### src/rtl/inst_loader_pkg.sv
// Shared types for the instruction boot loader: sync byte, bus widths, FSM.
// Build with LOADER_CHECKSUM_EN to append and verify an XOR checksum byte.
package inst_loader_pkg;

  localparam int ADDR_W = 32;
  localparam int INST_W = 32;

  localparam logic [7:0] LOADER_SYNC = 8'hA5;

  typedef enum logic [2:0] {
    S_IDLE   = 3'd0,
    S_LEN_HI = 3'd1,
    S_LEN_LO = 3'd2,
    S_DATA   = 3'd3,
`ifdef LOADER_CHECKSUM_EN
    S_CSUM   = 3'd4,
`endif
    S_DONE   = 3'd5,
    S_ERR    = 3'd6
  } state_t;

  // Where a frame goes once its last data word (or an empty count) is seen
`ifdef LOADER_CHECKSUM_EN
  localparam state_t S_FRAME_END = S_CSUM;
`else
  localparam state_t S_FRAME_END = S_DONE;
`endif

  function automatic logic timed_state(state_t s);
    logic w_t;
    w_t = (s == S_LEN_HI) ||
          (s == S_LEN_LO) ||
          (s == S_DATA);
`ifdef LOADER_CHECKSUM_EN
    w_t = w_t || (s == S_CSUM);
`endif
    return w_t;
  endfunction

endpackage

### src/rtl/inst_loader_timeout.sv
// Mid-frame idle counter for the boot loader.
// Flags expiry on the cycle the TIMEOUT_CYCLES-th idle edge would land.
module loader_timeout #(
  parameter int unsigned TIMEOUT_CYCLES = 1_000_000
) (
  input  logic i_clk,
  input  logic i_rst_n,
  input  logic i_clr,
  input  logic i_en,
  output logic o_expired
);

  localparam int unsigned CW =
    (TIMEOUT_CYCLES > 1) ? $clog2(TIMEOUT_CYCLES) : 1;
  localparam logic [CW-1:0] LIMIT = CW'(TIMEOUT_CYCLES - 1);

  logic [CW-1:0] r_cnt;
  logic          w_hit;

  assign w_hit = (r_cnt == LIMIT);

  always_ff @(posedge i_clk) begin
    if (!i_rst_n) begin
      r_cnt <= '0;
    end else if (i_clr || !i_en) begin
      r_cnt <= '0;
    end else if (!w_hit) begin
      r_cnt <= r_cnt + CW'(1);
    end
  end

  // An accepted byte in the same cycle always beats the timeout
  assign o_expired = i_en && !i_clr && w_hit;

endmodule

### src/rtl/inst_loader.sv
// Framed byte-stream boot loader writing big-endian words into the inst ROM.
// Optional LOADER_CHECKSUM_EN adds a trailing XOR checksum byte check.
module inst_loader
  import inst_loader_pkg::*;
#(
  parameter logic [ADDR_W-1:0] BASE_ADDR      = 32'h0000_0000,
  parameter int unsigned       TIMEOUT_CYCLES = 1_000_000
) (
  input  logic              clk,
  input  logic              rst,
  input  logic              in_valid,
  input  logic [7:0]        in_data,
  output logic              in_ready,
  output logic              rom_we,
  output logic [ADDR_W-1:0] rom_waddr,
  output logic [INST_W-1:0] rom_wdata,
  output logic              cpu_run,
  output logic              done,
  output logic              error
);

  state_t r_state;
  state_t w_next;

  logic              r_live;
  logic [7:0]        r_len_hi;
  logic [15:0]       r_remain;
  logic [1:0]        r_idx;
  logic [23:0]       r_shift;
  logic [ADDR_W-1:0] r_addr;
  logic              r_we;
  logic [ADDR_W-1:0] r_waddr;
  logic [INST_W-1:0] r_wdata;
`ifdef LOADER_CHECKSUM_EN
  logic [7:0]        r_csum;
`endif

  logic        w_acc;
  logic        w_expired;
  logic        w_timed;
  logic        w_last_byte;
  logic        w_last_word;
  logic [15:0] w_len;

  assign w_acc       = in_valid && in_ready;
  assign w_len       = {r_len_hi, in_data};
  assign w_last_byte = (r_idx == 2'd3);
  assign w_last_word = (r_remain == 16'd1);
  assign w_timed     = timed_state(r_state);

  loader_timeout #(
    .TIMEOUT_CYCLES(TIMEOUT_CYCLES)
  ) u_timeout (
    .i_clk    (clk),
    .i_rst_n  (rst),
    .i_clr    (w_acc),
    .i_en     (w_timed),
    .o_expired(w_expired)
  );

  always_ff @(posedge clk) begin
    if (!rst) begin
      r_state <= S_IDLE;
    end else begin
      r_state <= w_next;
    end
  end

  always_comb begin
    w_next = r_state;
    unique case (r_state)
      S_IDLE: begin
        if (w_acc && in_data == LOADER_SYNC) begin
          w_next = S_LEN_HI;
        end
      end
      S_LEN_HI: begin
        if (w_acc) begin
          w_next = S_LEN_LO;
        end else if (w_expired) begin
          w_next = S_ERR;
        end
      end
      S_LEN_LO: begin
        if (w_acc) begin
          w_next = (w_len == 16'd0) ? S_FRAME_END : S_DATA;
        end else if (w_expired) begin
          w_next = S_ERR;
        end
      end
      S_DATA: begin
        if (w_acc) begin
          if (w_last_byte && w_last_word) begin
            w_next = S_FRAME_END;
          end
        end else if (w_expired) begin
          w_next = S_ERR;
        end
      end
`ifdef LOADER_CHECKSUM_EN
      S_CSUM: begin
        if (w_acc) begin
          w_next = (in_data == r_csum) ? S_DONE : S_ERR;
        end else if (w_expired) begin
          w_next = S_ERR;
        end
      end
`endif
      S_DONE: w_next = S_DONE;
      S_ERR:  w_next = S_ERR;
      default: w_next = S_IDLE;
    endcase
  end

  always_comb begin
    in_ready = 1'b0;
    done     = 1'b0;
    cpu_run  = 1'b0;
    error    = 1'b0;
    unique case (r_state)
      S_DONE: begin
        done    = 1'b1;
        cpu_run = 1'b1;
      end
      S_ERR: begin
        error = 1'b1;
      end
      default: begin
        in_ready = r_live;
      end
    endcase
  end

  // r_live keeps in_ready low until the first edge after reset release
  always_ff @(posedge clk) begin
    if (!rst) begin
      r_live   <= 1'b0;
      r_len_hi <= 8'h00;
      r_remain <= 16'h0000;
      r_idx    <= 2'd0;
      r_shift  <= 24'h0;
      r_addr   <= BASE_ADDR;
      r_we     <= 1'b0;
      r_waddr  <= '0;
      r_wdata  <= '0;
`ifdef LOADER_CHECKSUM_EN
      r_csum   <= 8'h00;
`endif
    end else begin
      r_live <= 1'b1;
      r_we   <= 1'b0;
      unique case (r_state)
        S_IDLE: begin
          r_addr <= BASE_ADDR;
          r_idx  <= 2'd0;
`ifdef LOADER_CHECKSUM_EN
          r_csum <= 8'h00;
`endif
        end
        S_LEN_HI: begin
          if (w_acc) begin
            r_len_hi <= in_data;
          end
        end
        S_LEN_LO: begin
          if (w_acc) begin
            r_remain <= w_len;
          end
        end
        S_DATA: begin
          if (w_acc) begin
            r_shift <= {r_shift[15:0], in_data};
            r_idx   <= r_idx + 2'd1;
`ifdef LOADER_CHECKSUM_EN
            r_csum  <= r_csum ^ in_data;
`endif
            if (w_last_byte) begin
              r_we     <= 1'b1;
              r_waddr  <= r_addr;
              r_wdata  <= {r_shift, in_data};
              r_addr   <= r_addr + 32'd4;
              r_remain <= r_remain - 16'd1;
            end
          end
        end
        default: ;
      endcase
    end
  end

  assign rom_we    = r_we;
  assign rom_waddr = r_waddr;
  assign rom_wdata = r_wdata;

endmodule

### config.mk
export PLATFORM = ihp-sg13g2
export DESIGN_NAME = inst_loader
export DESIGN_NICKNAME = d
export VERILOG_FILES = /design/src/rtl/inst_loader_pkg.sv /design/src/rtl/inst_loader_timeout.sv /design/src/rtl/inst_loader.sv
export SDC_FILE = /design/constraint.sdc
export NUM_CORES = 1
export LEC_CHECK = 0
export BUFFER_PORTS_ARGS = -buffer_cell sg13g2_buf_4
export CORE_UTILIZATION = 55
export CTS_CLUSTER_DIAMETER = 30
export CTS_CLUSTER_SIZE = 7
export DETAILED_ROUTE_END_ITERATION = 10
export GPL_TIMING_DRIVEN = 0
export HOLD_SLACK_MARGIN = 0.03
export PLACE_DENSITY_LB_ADDON = 0.2
export REMOVE_ABC_BUFFERS = 1
export SETUP_SLACK_MARGIN = 0.5
export SYNTH_ARGS = -nofsm -noshare
export SYNTH_HDL_FRONTEND = slang
export SYNTH_HIERARCHICAL = 1
export SYNTH_SLANG_ARGS = --single-unit
### constraint.sdc
create_clock -name clk -period 2.79 [get_ports clk]
set_clock_uncertainty 0.05 [all_clocks]
set_input_delay 0.1395 -clock clk [delete_from_list [all_inputs] [get_ports clk]]
set_output_delay 0.1395 -clock clk [all_outputs]
set_load 0.03 [all_outputs]
Word-level counts from Yosys, hierarchy flattened
Cells that the tools add are included.
{"block": "classes", "add_sub_neg": 4, "eq_ne": 14, "n_mux": 22, "bitwise_logic": 1, "reduce_logical": 24}
{"op": "two-way mux 32 bit", "count": 2}
{"op": "one-hot mux 32 bit (2 select lines)", "count": 1}
{"op": "two-way mux 16 bit", "count": 3}
{"op": "adder 32 x 3 -> 32 bit, second input constant", "count": 1}
{"op": "one-hot mux 16 bit (2 select lines)", "count": 1}
{"op": "two-way mux 3 bit", "count": 7}
{"op": "adder 20 x 1 -> 20 bit, second input constant", "count": 1}
{"op": "equality test 20 bit, second input constant", "count": 1}
{"op": "one-hot mux 3 bit (6 select lines)", "count": 1}
{"op": "equality test 16 x 1 -> 1 bit, second input constant", "count": 1}
{"op": "logical NOT 16 bit", "count": 1}
{"op": "subtractor 16 x 1 -> 16 bit, second input constant", "count": 1}
{"op": "AND reduction 3 bit", "count": 3}
{"op": "equality test 8 bit, second input constant", "count": 1}
{"op": "AND reduction 2 bit", "count": 4}
{"op": "equality test 3 x 2 -> 1 bit, second input constant", "count": 2}
{"op": "equality test 3 bit, second input constant", "count": 2}
{"op": "logical AND 1 bit", "count": 5}
{"op": "two-way mux 1 bit", "count": 5}
{"op": "!= test 2 x 1 -> 1 bit, second input constant", "count": 2}
{"op": "!= test 2 bit, second input constant", "count": 2}
{"op": "one-hot mux 2 bit (2 select lines)", "count": 1}
{"op": "AND reduction 4 bit", "count": 1}
{"op": "nonzero test 2 bit", "count": 2}
{"op": "10 further kinds", "count": 14}
{"block": "word_totals", "reg_bits": 171, "inputBits": 11, "output_inout_bits": 69, "elab_cells": 76}

Logic depth before layout (Yosys ltp)
Gate-level depths: netlist of run 1.
{"block": "logic_depth", "word_depth": 10, "ltp_mapped": 10, "ltp_nobuf": 9}

By module
Netlist of run 1, hierarchy kept.
{"mod": "inst_loader", "n_inst": 1, "cells_per_inst": 838, "area_per_inst_um2": 13346.6, "seq_area_each_um2": 7201.4}
{"mod": "loader_timeout", "n_inst": 1, "cells_per_inst": 108, "area_per_inst_um2": 1865.2, "seq_area_each_um2": 979.8}

Worst setup path before layout of run 1
Ideal clock, no wire load.
{"block": "synth_path", "path_type": "reg2reg", "start": "reg u_timeout.r_cnt[6]", "end": "reg r_state[2]", "setup_ns": 0.118, "arrival_ns": 1.232, "required_time_ns": 2.622, "path_slack_ns": 1.390, "path_stages_with_launch": 10, "path_buffers": 1, "synth_period_minus_slack_ns": 1.400, "cell_sequence": "dfrbpq_1 > nor4_1 > and4_1 > nand4_1 > buf_2 > nor3_1 > nand2b_1 > o21ai_1 > a221oi_1 > and3_1"}
{"block": "synth_via", "elab_chain_cells": 5, "word_cells_on_any_way": 7, "classes_between": "1 x eq/ne; 5 x mux; 1 x reduce/logical"}
{"item": "start, declared", "line": "inst_loader_timeout.sv:17", "rtl": "logic [CW-1:0] r_cnt;"}
{"item": "start signal, assigned", "line": "inst_loader_timeout.sv:28", "rtl": "r_cnt <= r_cnt + CW'(1);"}
{"item": "equality test 20 bit *", "line": "inst_loader_timeout.sv:20", "rtl": "assign w_hit = (r_cnt == LIMIT);"}
{"item": "logical AND 1 bit *", "line": "inst_loader_timeout.sv:33", "rtl": "assign o_expired = i_en && !i_clr && w_hit;"}
{"item": "named net w_expired", "line": "inst_loader.sv:39", "rtl": "logic w_expired;"}
{"item": "two-way mux 3 bit *"}
{"item": "two-way mux 3 bit, on equally long branches"}
{"item": "one-hot mux 3 bit (6 select lines) *"}
{"item": "end signal, assigned", "line": "inst_loader.sv:65", "rtl": "r_state <= w_next;"}
{"item": "end, declared", "line": "inst_loader.sv:22", "rtl": "state_t r_state;"}
The timed path passes the listed nets; every way through them passes the cells marked *.
A chain may end at the register's enable or synchronous reset.

Worst setup path in the final report of run 1
{"block": "layout_path", "start": "reg r_state[1]", "end": "reg r_addr[9]"}
{"block": "layout_via", "elab_chain_cells": 6, "word_cells_on_any_way": 12, "classes_between": "5 x eq/ne; 2 x mux; 5 x reduce/logical"}
{"item": "equality test 3 bit", "line": "inst_loader.sv:120", "rtl": "unique case (r_state)"}
{"item": "OR reduction 2 bit (no line)"}
{"item": "two-way mux 1 bit", "line": "inst_loader.sv:120"}
{"item": "logical AND 1 bit", "line": "inst_loader.sv:45", "rtl": "assign w_acc = in_valid && in_ready;"}
{"item": "!= test 2 x 1 -> 1 bit (no line)"}
{"item": "AND reduction 3 bit (no line)"}
{"item": "end signal, assigned", "line": "inst_loader.sv:181", "rtl": "r_addr <= r_addr + 32'd4;"}
{"item": "end, declared", "line": "inst_loader.sv:30", "rtl": "logic [ADDR_W-1:0] r_addr;"}
Parallel ways exist; a longest one is shown, timed or not.

==> results.yml, run 1 <==
run_status:
  outcome: "finished with violations"
  violations: "max-fanout violations"
critical_path:
  ff2ff_setup_slack_ps: 680
  cp-startpoint: "r_state[1]"
  path_max_fanout: 8
  crit_arrival_ps: 2290
  path_class: "reg2reg"
  worstPathRequired_ps: 2970
  rr_startpoint: "r_state[1]"
  worstSetupEndpointType: "register"
  startpoint_type: "register"
die:
  ios: 80
  initial_core_util_pct: 56.51
  rows: 43
  core_area_um2: 26920
  fp.dieW_um: 201.3
  dieArea_um2: 40520
  die_h_um: 201.3
  tap_cells: 0
route:
  wl_metal3_um: 11950
  drtPass1Iterations: 5
  ant_nets: 0
  wl_um: 28720
  via_per_inst: 5.802
  drt-metal2-wl_um: 15760
  dr_wl_metal4_um: 990
  via_count: 7310
  drt_iter0_drc: 469
  wl_per_cell_um: 22.79
  remaining_drc_errors: 0
timing:
  period_share_pct: 75.70
  final-hold-violation-count: 0
  maxSlewHeadroom_pct: 77.04
  setup-tns-final_ps: 0
  fin_crit_ps: 2112
  fmax_mhz: 473.5
  rsz0062_at_grt: "no"
  drv_fanout: 1
  tightest_slew_ps: 575.8
  holdWs_ps: 136.3
  finalSetupViolCount: 0
  report.final.slew_viol_count: 0
synth:
  syn_area_um2: 15210
  yosys_warnings: 4
  syn_inst: 946
  synth-seq-cells: 167
  netlist-cell-type-count: 35
  synthFlopType: "dfrbpq_1"
  synth_area_leader_cell: "dfrbpq_1"
  syn_avg_cell_area_um2: 16.08
  synth_top_area_share_pct: 53.78
  yosys-top-cells-area: "dfrbpq_1 (54%), nand2_1 (10%), a21oi_1 (8.6%), o21ai_1 (3.5%), buf_1 (2.8%)"
  yosysSeqAreaShare_pct: 53.78
global_routing:
  grt_pass1_vias: 7366
  antenna_found_initial: 0
  grt_pass1_wl_um: 46600
  track_usage_pct: 9.759
  globalRoute.totalOverflow: 0
  grt_max_degree: 17
cts:
  clock_path_buffers: 3
  htree_levels: 5
  cts.clk_slew.worst_paths_ps: 30
  clockRootBuffer: "buf_8"
  clock_latency_ps: 380
  cts_tree: "built"
  cts_made_buffers: 49
  cts_num_sinks: 167
run:
  drv_cap: 0
place:
  portBuffers: 77
  dpl_cell_area_um2: 17470
  gp_congestion: 0.4872
  dpl.hpwl_um: 21340
  place_inst: 1194
finish:
  final_nets: 1266
  fin_area_um2: 19190
  drive_above_1_share_pct: 10.48
  layoutNonFillerInstCount: 1260
  syn2layout_area_growth_pct: 26.12
  antenna_cells: 0
pwr:
  ir_drop_uv: 11710
  p_per_area_nw_per_um2: 303.3
  p_leak_uw: 0.5926
worst_hold_path:
  hp-start: "in_valid"
  min_path_type: "in2reg"
-- registers in the layout (all words and copies together), names as in the netlist --
name and flops:
r_shift 24, r_len_hi 8, r_idx 2, rom_we 1, r_remain 16, r_live 1, u_timeout/r_cnt 20, rom_waddr 30
r_state 3, r_addr 30, rom_wdata 32
-- cells in the final DEF, fill, tap and decap left out, types with 17 or more instances in the layout --
cell type and n:
buf_8 33, nor3_1 19, dfrbpq_1 167, and2_1 22, nand3_1 22, a21oi_1 144, buf_1 80, nand2_1 213
nand4_1 28, or3_1 17, nor2_1 51, buf_4 78, o21ai_1 58, inv_1 27, tiehi 167
-- routing by layer --
layer	up-vias	track usage, %	part of all wire, %
Metal5	-	0	0.056
Metal1	3829	-	-
Metal2	3299	25.37	55
Metal3	176	14.42	42
Metal4	6	0.4412	3.4
-- where the power goes --
part	switching, uW	internal [uW]
Combinational	62.5	22.5
Clock	783	1710
Sequential	0.621	3240
Total	846	4970
-- cell usage after synthesis, types with 6 or more instances --
cell type,instances
a21o_1,7
a21oi_1,144
and2_1,22
and3_1,10
and4_1,9
buf_1,58
buf_2,11
dfrbpq_1,167
inv_1,20
mux2_1,16
nand2_1,213
nand3_1,22
nand3b_1,6
nand4_1,28
nor2_1,51
nor2b_1,7
nor3_1,19
nor4_1,15
o21ai_1,58
or2_1,6
or3_1,17
xnor2_1,8
xor2_1,6
-- critical path, stage by stage (launching register included) --
cell	delay (ps)
dfrbpq_1	160
buf_1	150
buf_1	200
nand3_1	180
nor3_2	220
buf_1	180
buf_1	180
buf_1	190
o21ai_1	110
buf_4	130
or3_1	140
a21oi_1	80
-- per-stage QoR --
| step | setup slack (ps) | power [uW] | util [%] |
|---|---|---|---|
| 6_report | 678.0 | 5819 | 71.28 |
| 5_1_grt | 532.8 | 5960 | 71.28 |
| 4_1_cts | 544.9 | 5837 | 71.18 |
| 3_5_place_dp | 605.4 | 3344 | 64.91 |
| 3_3_place_gp | -2001 | 3336 | 62.75 |
| 2_1_floorplan | -180.3 | 3310 | - |
-- final cells by class --
cell class / count / area, um2
Clock inverter: 7 / 38.10
Fill cell: 1264 / 7731
Timing Repair Buffer: 167 / 1860
Clock buffer: 49 / 1504
Multi-Input combinational cell: 681 / 6267
Sequential cell: 167 / 8181
Tie cell: 169 / 1227
Inverter: 20 / 108.9
-- repair_timing --
action                     CTS  global route
hold endpoints to repair    31             0
setup buffers                0             1
setup endpoints to repair    0             6
resized for setup            0             1
hold buffers                 9             0
-- path summary, 6_finish.rpt --
| check | depth (start not counted) | to |
|---|---|---|
| hold / removal | 4 | r_state[0] |
| hold reg to reg | 2 | r_shift[17] |
| setup reg to reg | 11 | r_addr[9] |
| setup / recovery | 11 | r_addr[9] |
-- logic make-up after synthesis --
family | synth area share, %
DFF | 53.78
and+or+nand+nor | 24.77
muxes | 1.908
other | 0.1431
xor gates and xnor gates | 1.336
buffers and inverters | 4.950
AOI/OAI and AO/OA | 13.11
Note: power is estimated with default switching activity, not from simulation.
==> run 2, diff against run 1 <==
==> constraint.sdc (replaced) <==
create_clock -name clk -period 2.1 [get_ports clk]
set_clock_uncertainty 0.05 [all_clocks]
set_input_delay 0.105 -clock clk [delete_from_list [all_inputs] [get_ports clk]]
set_output_delay 0.105 -clock clk [all_outputs]
set_load 0.03 [all_outputs]
==> results.yml, run 2 (synthesis results as in run 1) <==
cts:
  clock_latency_ps: 380
  cts_made_buffers: 49
  cts_num_sinks: 167
  htree_levels: 5
  clockRootBuffer: "buf_8"
  cts_tree: "built"
  clock_path_buffers: 3
  cts.clk_slew.worst_paths_ps: 30
route:
  wl_metal3_um: 12170
  drt_iter0_drc: 482
  ant_nets: 0
  via_per_inst: 5.834
  drtPass1Iterations: 4
  dr_wl_metal4_um: 1369
  via_count: 7503
  drt-metal2-wl_um: 16020
  wl_um: 29610
  remaining_drc_errors: 0
  wl_per_cell_um: 23.03
timing:
  tightest_slew_ps: 347.8
  fin_crit_ps: 1539
  rsz0062_at_grt: "yes"
  report.final.slew_viol_count: 0
  maxSlewHeadroom_pct: 86.13
  setup_slack_ps: 561.2
  period_share_pct: 73.28
  fmax_mhz: 649.9
  finalSetupViolCount: 0
  drv_fanout: 1
  final-hold-violation-count: 0
  setup-tns-final_ps: 0
run_status:
  violations: "max-fanout violations"
  outcome: "finished with violations"
place:
  dpl.hpwl_um: 21340
  portBuffers: 77
  dpl_cell_area_um2: 17470
  place_ws_ps: -50.14
  gp_congestion: 0.4872
  place_inst: 1194
critical_path:
  worstPathCellList: "buf_8 > buf_16 > nand3_1 > nor3_2 > buf_2 > buf_8 > buf_16 > o21ai_1 > buf_4 > or3_1 > a21oi_2"
  cp-startpoint: "r_state[1]"
  critical_path.top_delay_family: "buffers and inverters"
  slowest_delay_ps: 180
  path_max_fanout: 8
  rr_startpoint: "r_state[1]"
  path_class: "reg2reg"
  ff2ff_setup_slack_ps: 560
  crit_arrival_ps: 1730
  path_depth: 11
  r2r-end: "r_addr[9]"
  path_buf_inv: 6
  crit_slowest_cell: "dfrbpq_1"
  critical_path.endpoint: "r_addr[9]"
  worstPathRequired_ps: 2290
  startpoint_type: "register"
  worstRegToRegCells: 11
  worstSetupEndpointType: "register"
die:
  rows: 43
  fp.dieW_um: 201.3
  ios: 80
  die_h_um: 201.3
  core_area_um2: 26920
  initial_core_util_pct: 56.51
  dieArea_um2: 40520
  tap_cells: 0
global_routing:
  grt_pass1_vias: 7499
  antenna_found_initial: 0
  grt_max_degree: 17
  track_usage_pct: 9.919
  globalRoute.totalOverflow: 0
  grt_pass1_wl_um: 47310
finish:
  final_nets: 1292
  syn2layout_area_growth_pct: 29.53
  fin_area_um2: 19700
  drive_above_1_share_pct: 14.54
  layout_commonest_cell: "nand2_1"
  layout_common_cells: "nand2_1 (212), dfrbpq_1 (167), tiehi (167)"
  largest_reg_flops: 32
  antenna_cells: 0
  layoutNonFillerInstCount: 1286
worst_hold_path:
  hold_depth: 4
  min_path_type: "in2reg"
pwr:
  p_per_area_nw_per_um2: 392.8
  ir_drop_uv: 12160
  p_leak_uw: 0.5747
run:
  drv_cap: 0
## run 2: worst min path at each step
stage	start	endpoint	slack [ps]
5_1_grt	rst	r_addr[17]	40
3_3_place_gp	rst	r_live	220
4_1_cts	rst	r_addr[17]	30
3_5_place_dp	r_shift[17]	rom_wdata[25]	230
2_1_floorplan	rst	r_live	90
6_report	rst	r_addr[17]	50
## run 2: layer usage
metal	vias to the layer above	track usage [%]	share of wire, %
Metal1	3886	-	-
Metal2	3384	25.37	54
Metal3	225	14.62	41
Metal4	8	0.9155	4.6
Metal5	-	0	0.17
## run 2: cell type report
type                    count  area (um2)
tie cells                 169        1227
repair buffers            193        2313
clock inverters             7       38.10
clock buffers              49        1504
multi-input cells         681        6330
inverters                  20       110.7
fillers                  1228        7212
flip-flops and latches    167        8181
## run 2: timing repair
action                                 4_1_cts  5_1_grt
endpoints found under the hold margin       35        0
setup endpoints to repair                  131       93
setup buffers                                9       15
pin swaps                                    5        7
hold buffers                                12        0
gates resized for setup                     26       44
## run 2: worst min-delay path: cells and delay by family
kind,cells,cell delay (ps)
buffers and inverters,2,220
AND/OR/NAND/NOR,2,120
## run 2: per-stage QoR
step	power, uW	util [%]	hold WS [ps]
final	7740	73.21	52.22
after global placement	4432	62.75	220.5
after floorplan	4398	-	87.23
after detailed placement	4443	64.91	235.0
after global routing	7923	73.21	43.00
after CTS	7758	72.01	31.50
## run 2: power by group
group / switching, uW / internal, uW
Sequential: 0.848 / 4310
Combinational: 84.1 / 32.3
Clock: 1050 / 2270
Total: 1130 / 6610
==> run 3, diff against run 2 <==
--- a/config.mk
+++ b/config.mk
@@ -6,7 +6,7 @@
 export NUM_CORES = 1
 export LEC_CHECK = 0
 export BUFFER_PORTS_ARGS = -buffer_cell sg13g2_buf_4
-export CORE_UTILIZATION = 55
+export CORE_UTILIZATION = 53
 export CTS_CLUSTER_DIAMETER = 30
 export CTS_CLUSTER_SIZE = 7
 export DETAILED_ROUTE_END_ITERATION = 10
==> constraint.sdc (replaced) <==
create_clock -name clk -period 1.3 [get_ports clk]
set_clock_uncertainty 0.05 [all_clocks]
set_input_delay 0.065 -clock clk [delete_from_list [all_inputs] [get_ports clk]]
set_output_delay 0.065 -clock clk [all_outputs]
set_load 0.03 [all_outputs]
==> results.yml, run 3 (synthesis results as in run 1) <==
cts:
  htree_levels: 5
  cts.clk_slew.worst_paths_ps: 30
  cts_tree: "built"
  clockRootBuffer: "buf_8"
  clock_path_buffers: 3
  clock_latency_ps: 380
  cts_made_buffers: 49
  cts_num_sinks: 167
finish:
  antenna_cells: 0
  fin_area_um2: 24760
  layout_common_cells: "tiehi (167), buf_1 (162), buf_8 (149)"
  layout_commonest_cell: "tiehi"
  drive_above_1_share_pct: 40.15
  largest_reg_flops: 32
  final_nets: 1478
  syn2layout_area_growth_pct: 62.75
route:
  wl_um: 49020
  drt_iter0_drc: 1065
  remaining_drc_errors: 0
  ant_nets: 0
  via_per_inst: 6.588
  drtPass1Iterations: 5
  via_count: 9698
  wl_per_cell_um: 33.30
timing:
  rsz0062_at_grt: "yes"
  maxSlewHeadroom_pct: 87.55
  report.final.slew_viol_count: 0
  tightest_slew_ps: 312.2
  fin_crit_ps: 1628
  period_share_pct: 125.2
  final-hold-violation-count: 0
  finalSetupViolCount: 145
  fmax_mhz: 614.2
  drv_fanout: 1
  setup_slack_ps: -328.0
place:
  dpl_cell_area_um2: 17460
  gp_congestion: 0.4793
  dpl.hpwl_um: 21340
  portBuffers: 77
  place_ws_ps: -743.1
critical_path:
  path_max_fanout: 2
  worstPathRequired_ps: 1510
  worstPathCellList: "nand3_1 > buf_1 > nor3_2 > nand4_1 > nor3_1 > nand2b_1 > o21ai_1 > a221oi_1 > and3_1"
  crit_slowest_cell: "nand4_1"
  worstRegToRegCells: 9
  slowest_delay_ps: 230
  crit_arrival_ps: 1830
  path_class: "reg2reg"
  ff2ff_setup_slack_ps: -330
  worstSetupEndpointType: "register"
  startpoint_type: "register"
pwr:
  p_leak_uw: 0.5154
  p_per_area_nw_per_um2: 514.2
  power_uw: 12730
  ir_drop_uv: 11390
die:
  dieArea_um2: 41790
  fp.dieW_um: 204.4
  rows: 44
  die_h_um: 204.4
  ios: 80
  initial_core_util_pct: 54.13
  core_area_um2: 28100
  tap_cells: 0
global_routing:
  grt_pass1_wl_um: 56070
  antenna_found_initial: 0
  track_usage_pct: 11.54
  grt_pass1_vias: 8138
  grt_max_degree: 17
  globalRoute.totalOverflow: 0
worst_hold_path:
  hold_depth: 4
  min_path_type: "in2reg"
run_status:
  outcome: "finished with violations"
  violations: "max-fanout violations, negative setup slack"
run:
  drv_cap: 0
[run 3: cell types whose count changed in the layout (fill, tap and decap cells not counted), sizes merged]
cell         change
dlygate4sd3      -1
buf            +187
[run 3: path summary, 6_finish.rpt]
kind | startpoint | to
setup / recovery | u_timeout/r_cnt[16] | r_state[2]
hold / removal | rst | r_remain[9]
setup reg to reg | u_timeout/r_cnt[16] | r_state[2]
hold reg to reg | r_shift[17] | rom_wdata[25]
[run 3: cell type report]
| cell class | count | area [um2] |
|---|---|---|
| clock inverters | 7 | 38.10 |
| clock buffers | 49 | 1504 |
| repair buffers | 379 | 6164 |
| fillers | 716 | 3344 |
| multi-input cells | 681 | 7357 |
| tie cells | 169 | 1227 |
| flip-flops and latches | 167 | 8341 |
| inverters | 20 | 127.0 |
[run 3: critical path, delay by kind of cell, from the launching register on]
family | cells | cell delay, ps
simple gates | 6 | 880
buf+inv | 1 | 100
flops | 1 | 190
compound gates | 2 | 280
[run 3: through the flow]
| stage | utilization (%) | setup TNS [ps] | hold WS [ps] | std cells |
|---|---|---|---|---|
| 2_1_floorplan | - | -149120 | 47.23 | 1037 |
| 3_3_place_gp | 60.10 | -340790 | 185.1 | 1114 |
| 3_5_place_dp | 62.12 | -63420 | 208.5 | 1192 |
| 4_1_cts | 81.43 | -1454 | -171.9 | 1389 |
| 5_1_grt | 88.10 | -26760 | 16.09 | 1472 |
| 6_report | 88.10 | -18680 | 27.94 | 1472 |
[run 3: layer usage]
layer | wire (um) | vias up | GRT usage, %
Metal5 | 122 | - | 0
Metal4 | 6634 | 20 | 0.7139
Metal3 | 17690 | 817 | 15.61
Metal2 | 24570 | 4612 | 31.75
Metal1 | - | 4249 | -
[run 3: where the power goes]
part / internal (uW) / switching (uW)
registers: 6970 / 1.78
logic: 55.2 / 181
clock network: 3670 / 1850
[run 3: timing repair]
action / in CTS / in global routing
hold buffers: 8 / 3
cloned: 0 / 0
setup buffers: 133 / 80
pin swaps: 105 / 95
resized for setup: 464 / 192
endpoints found under the hold margin: 36 / 3
endpoints found under the setup margin: 227 / 233
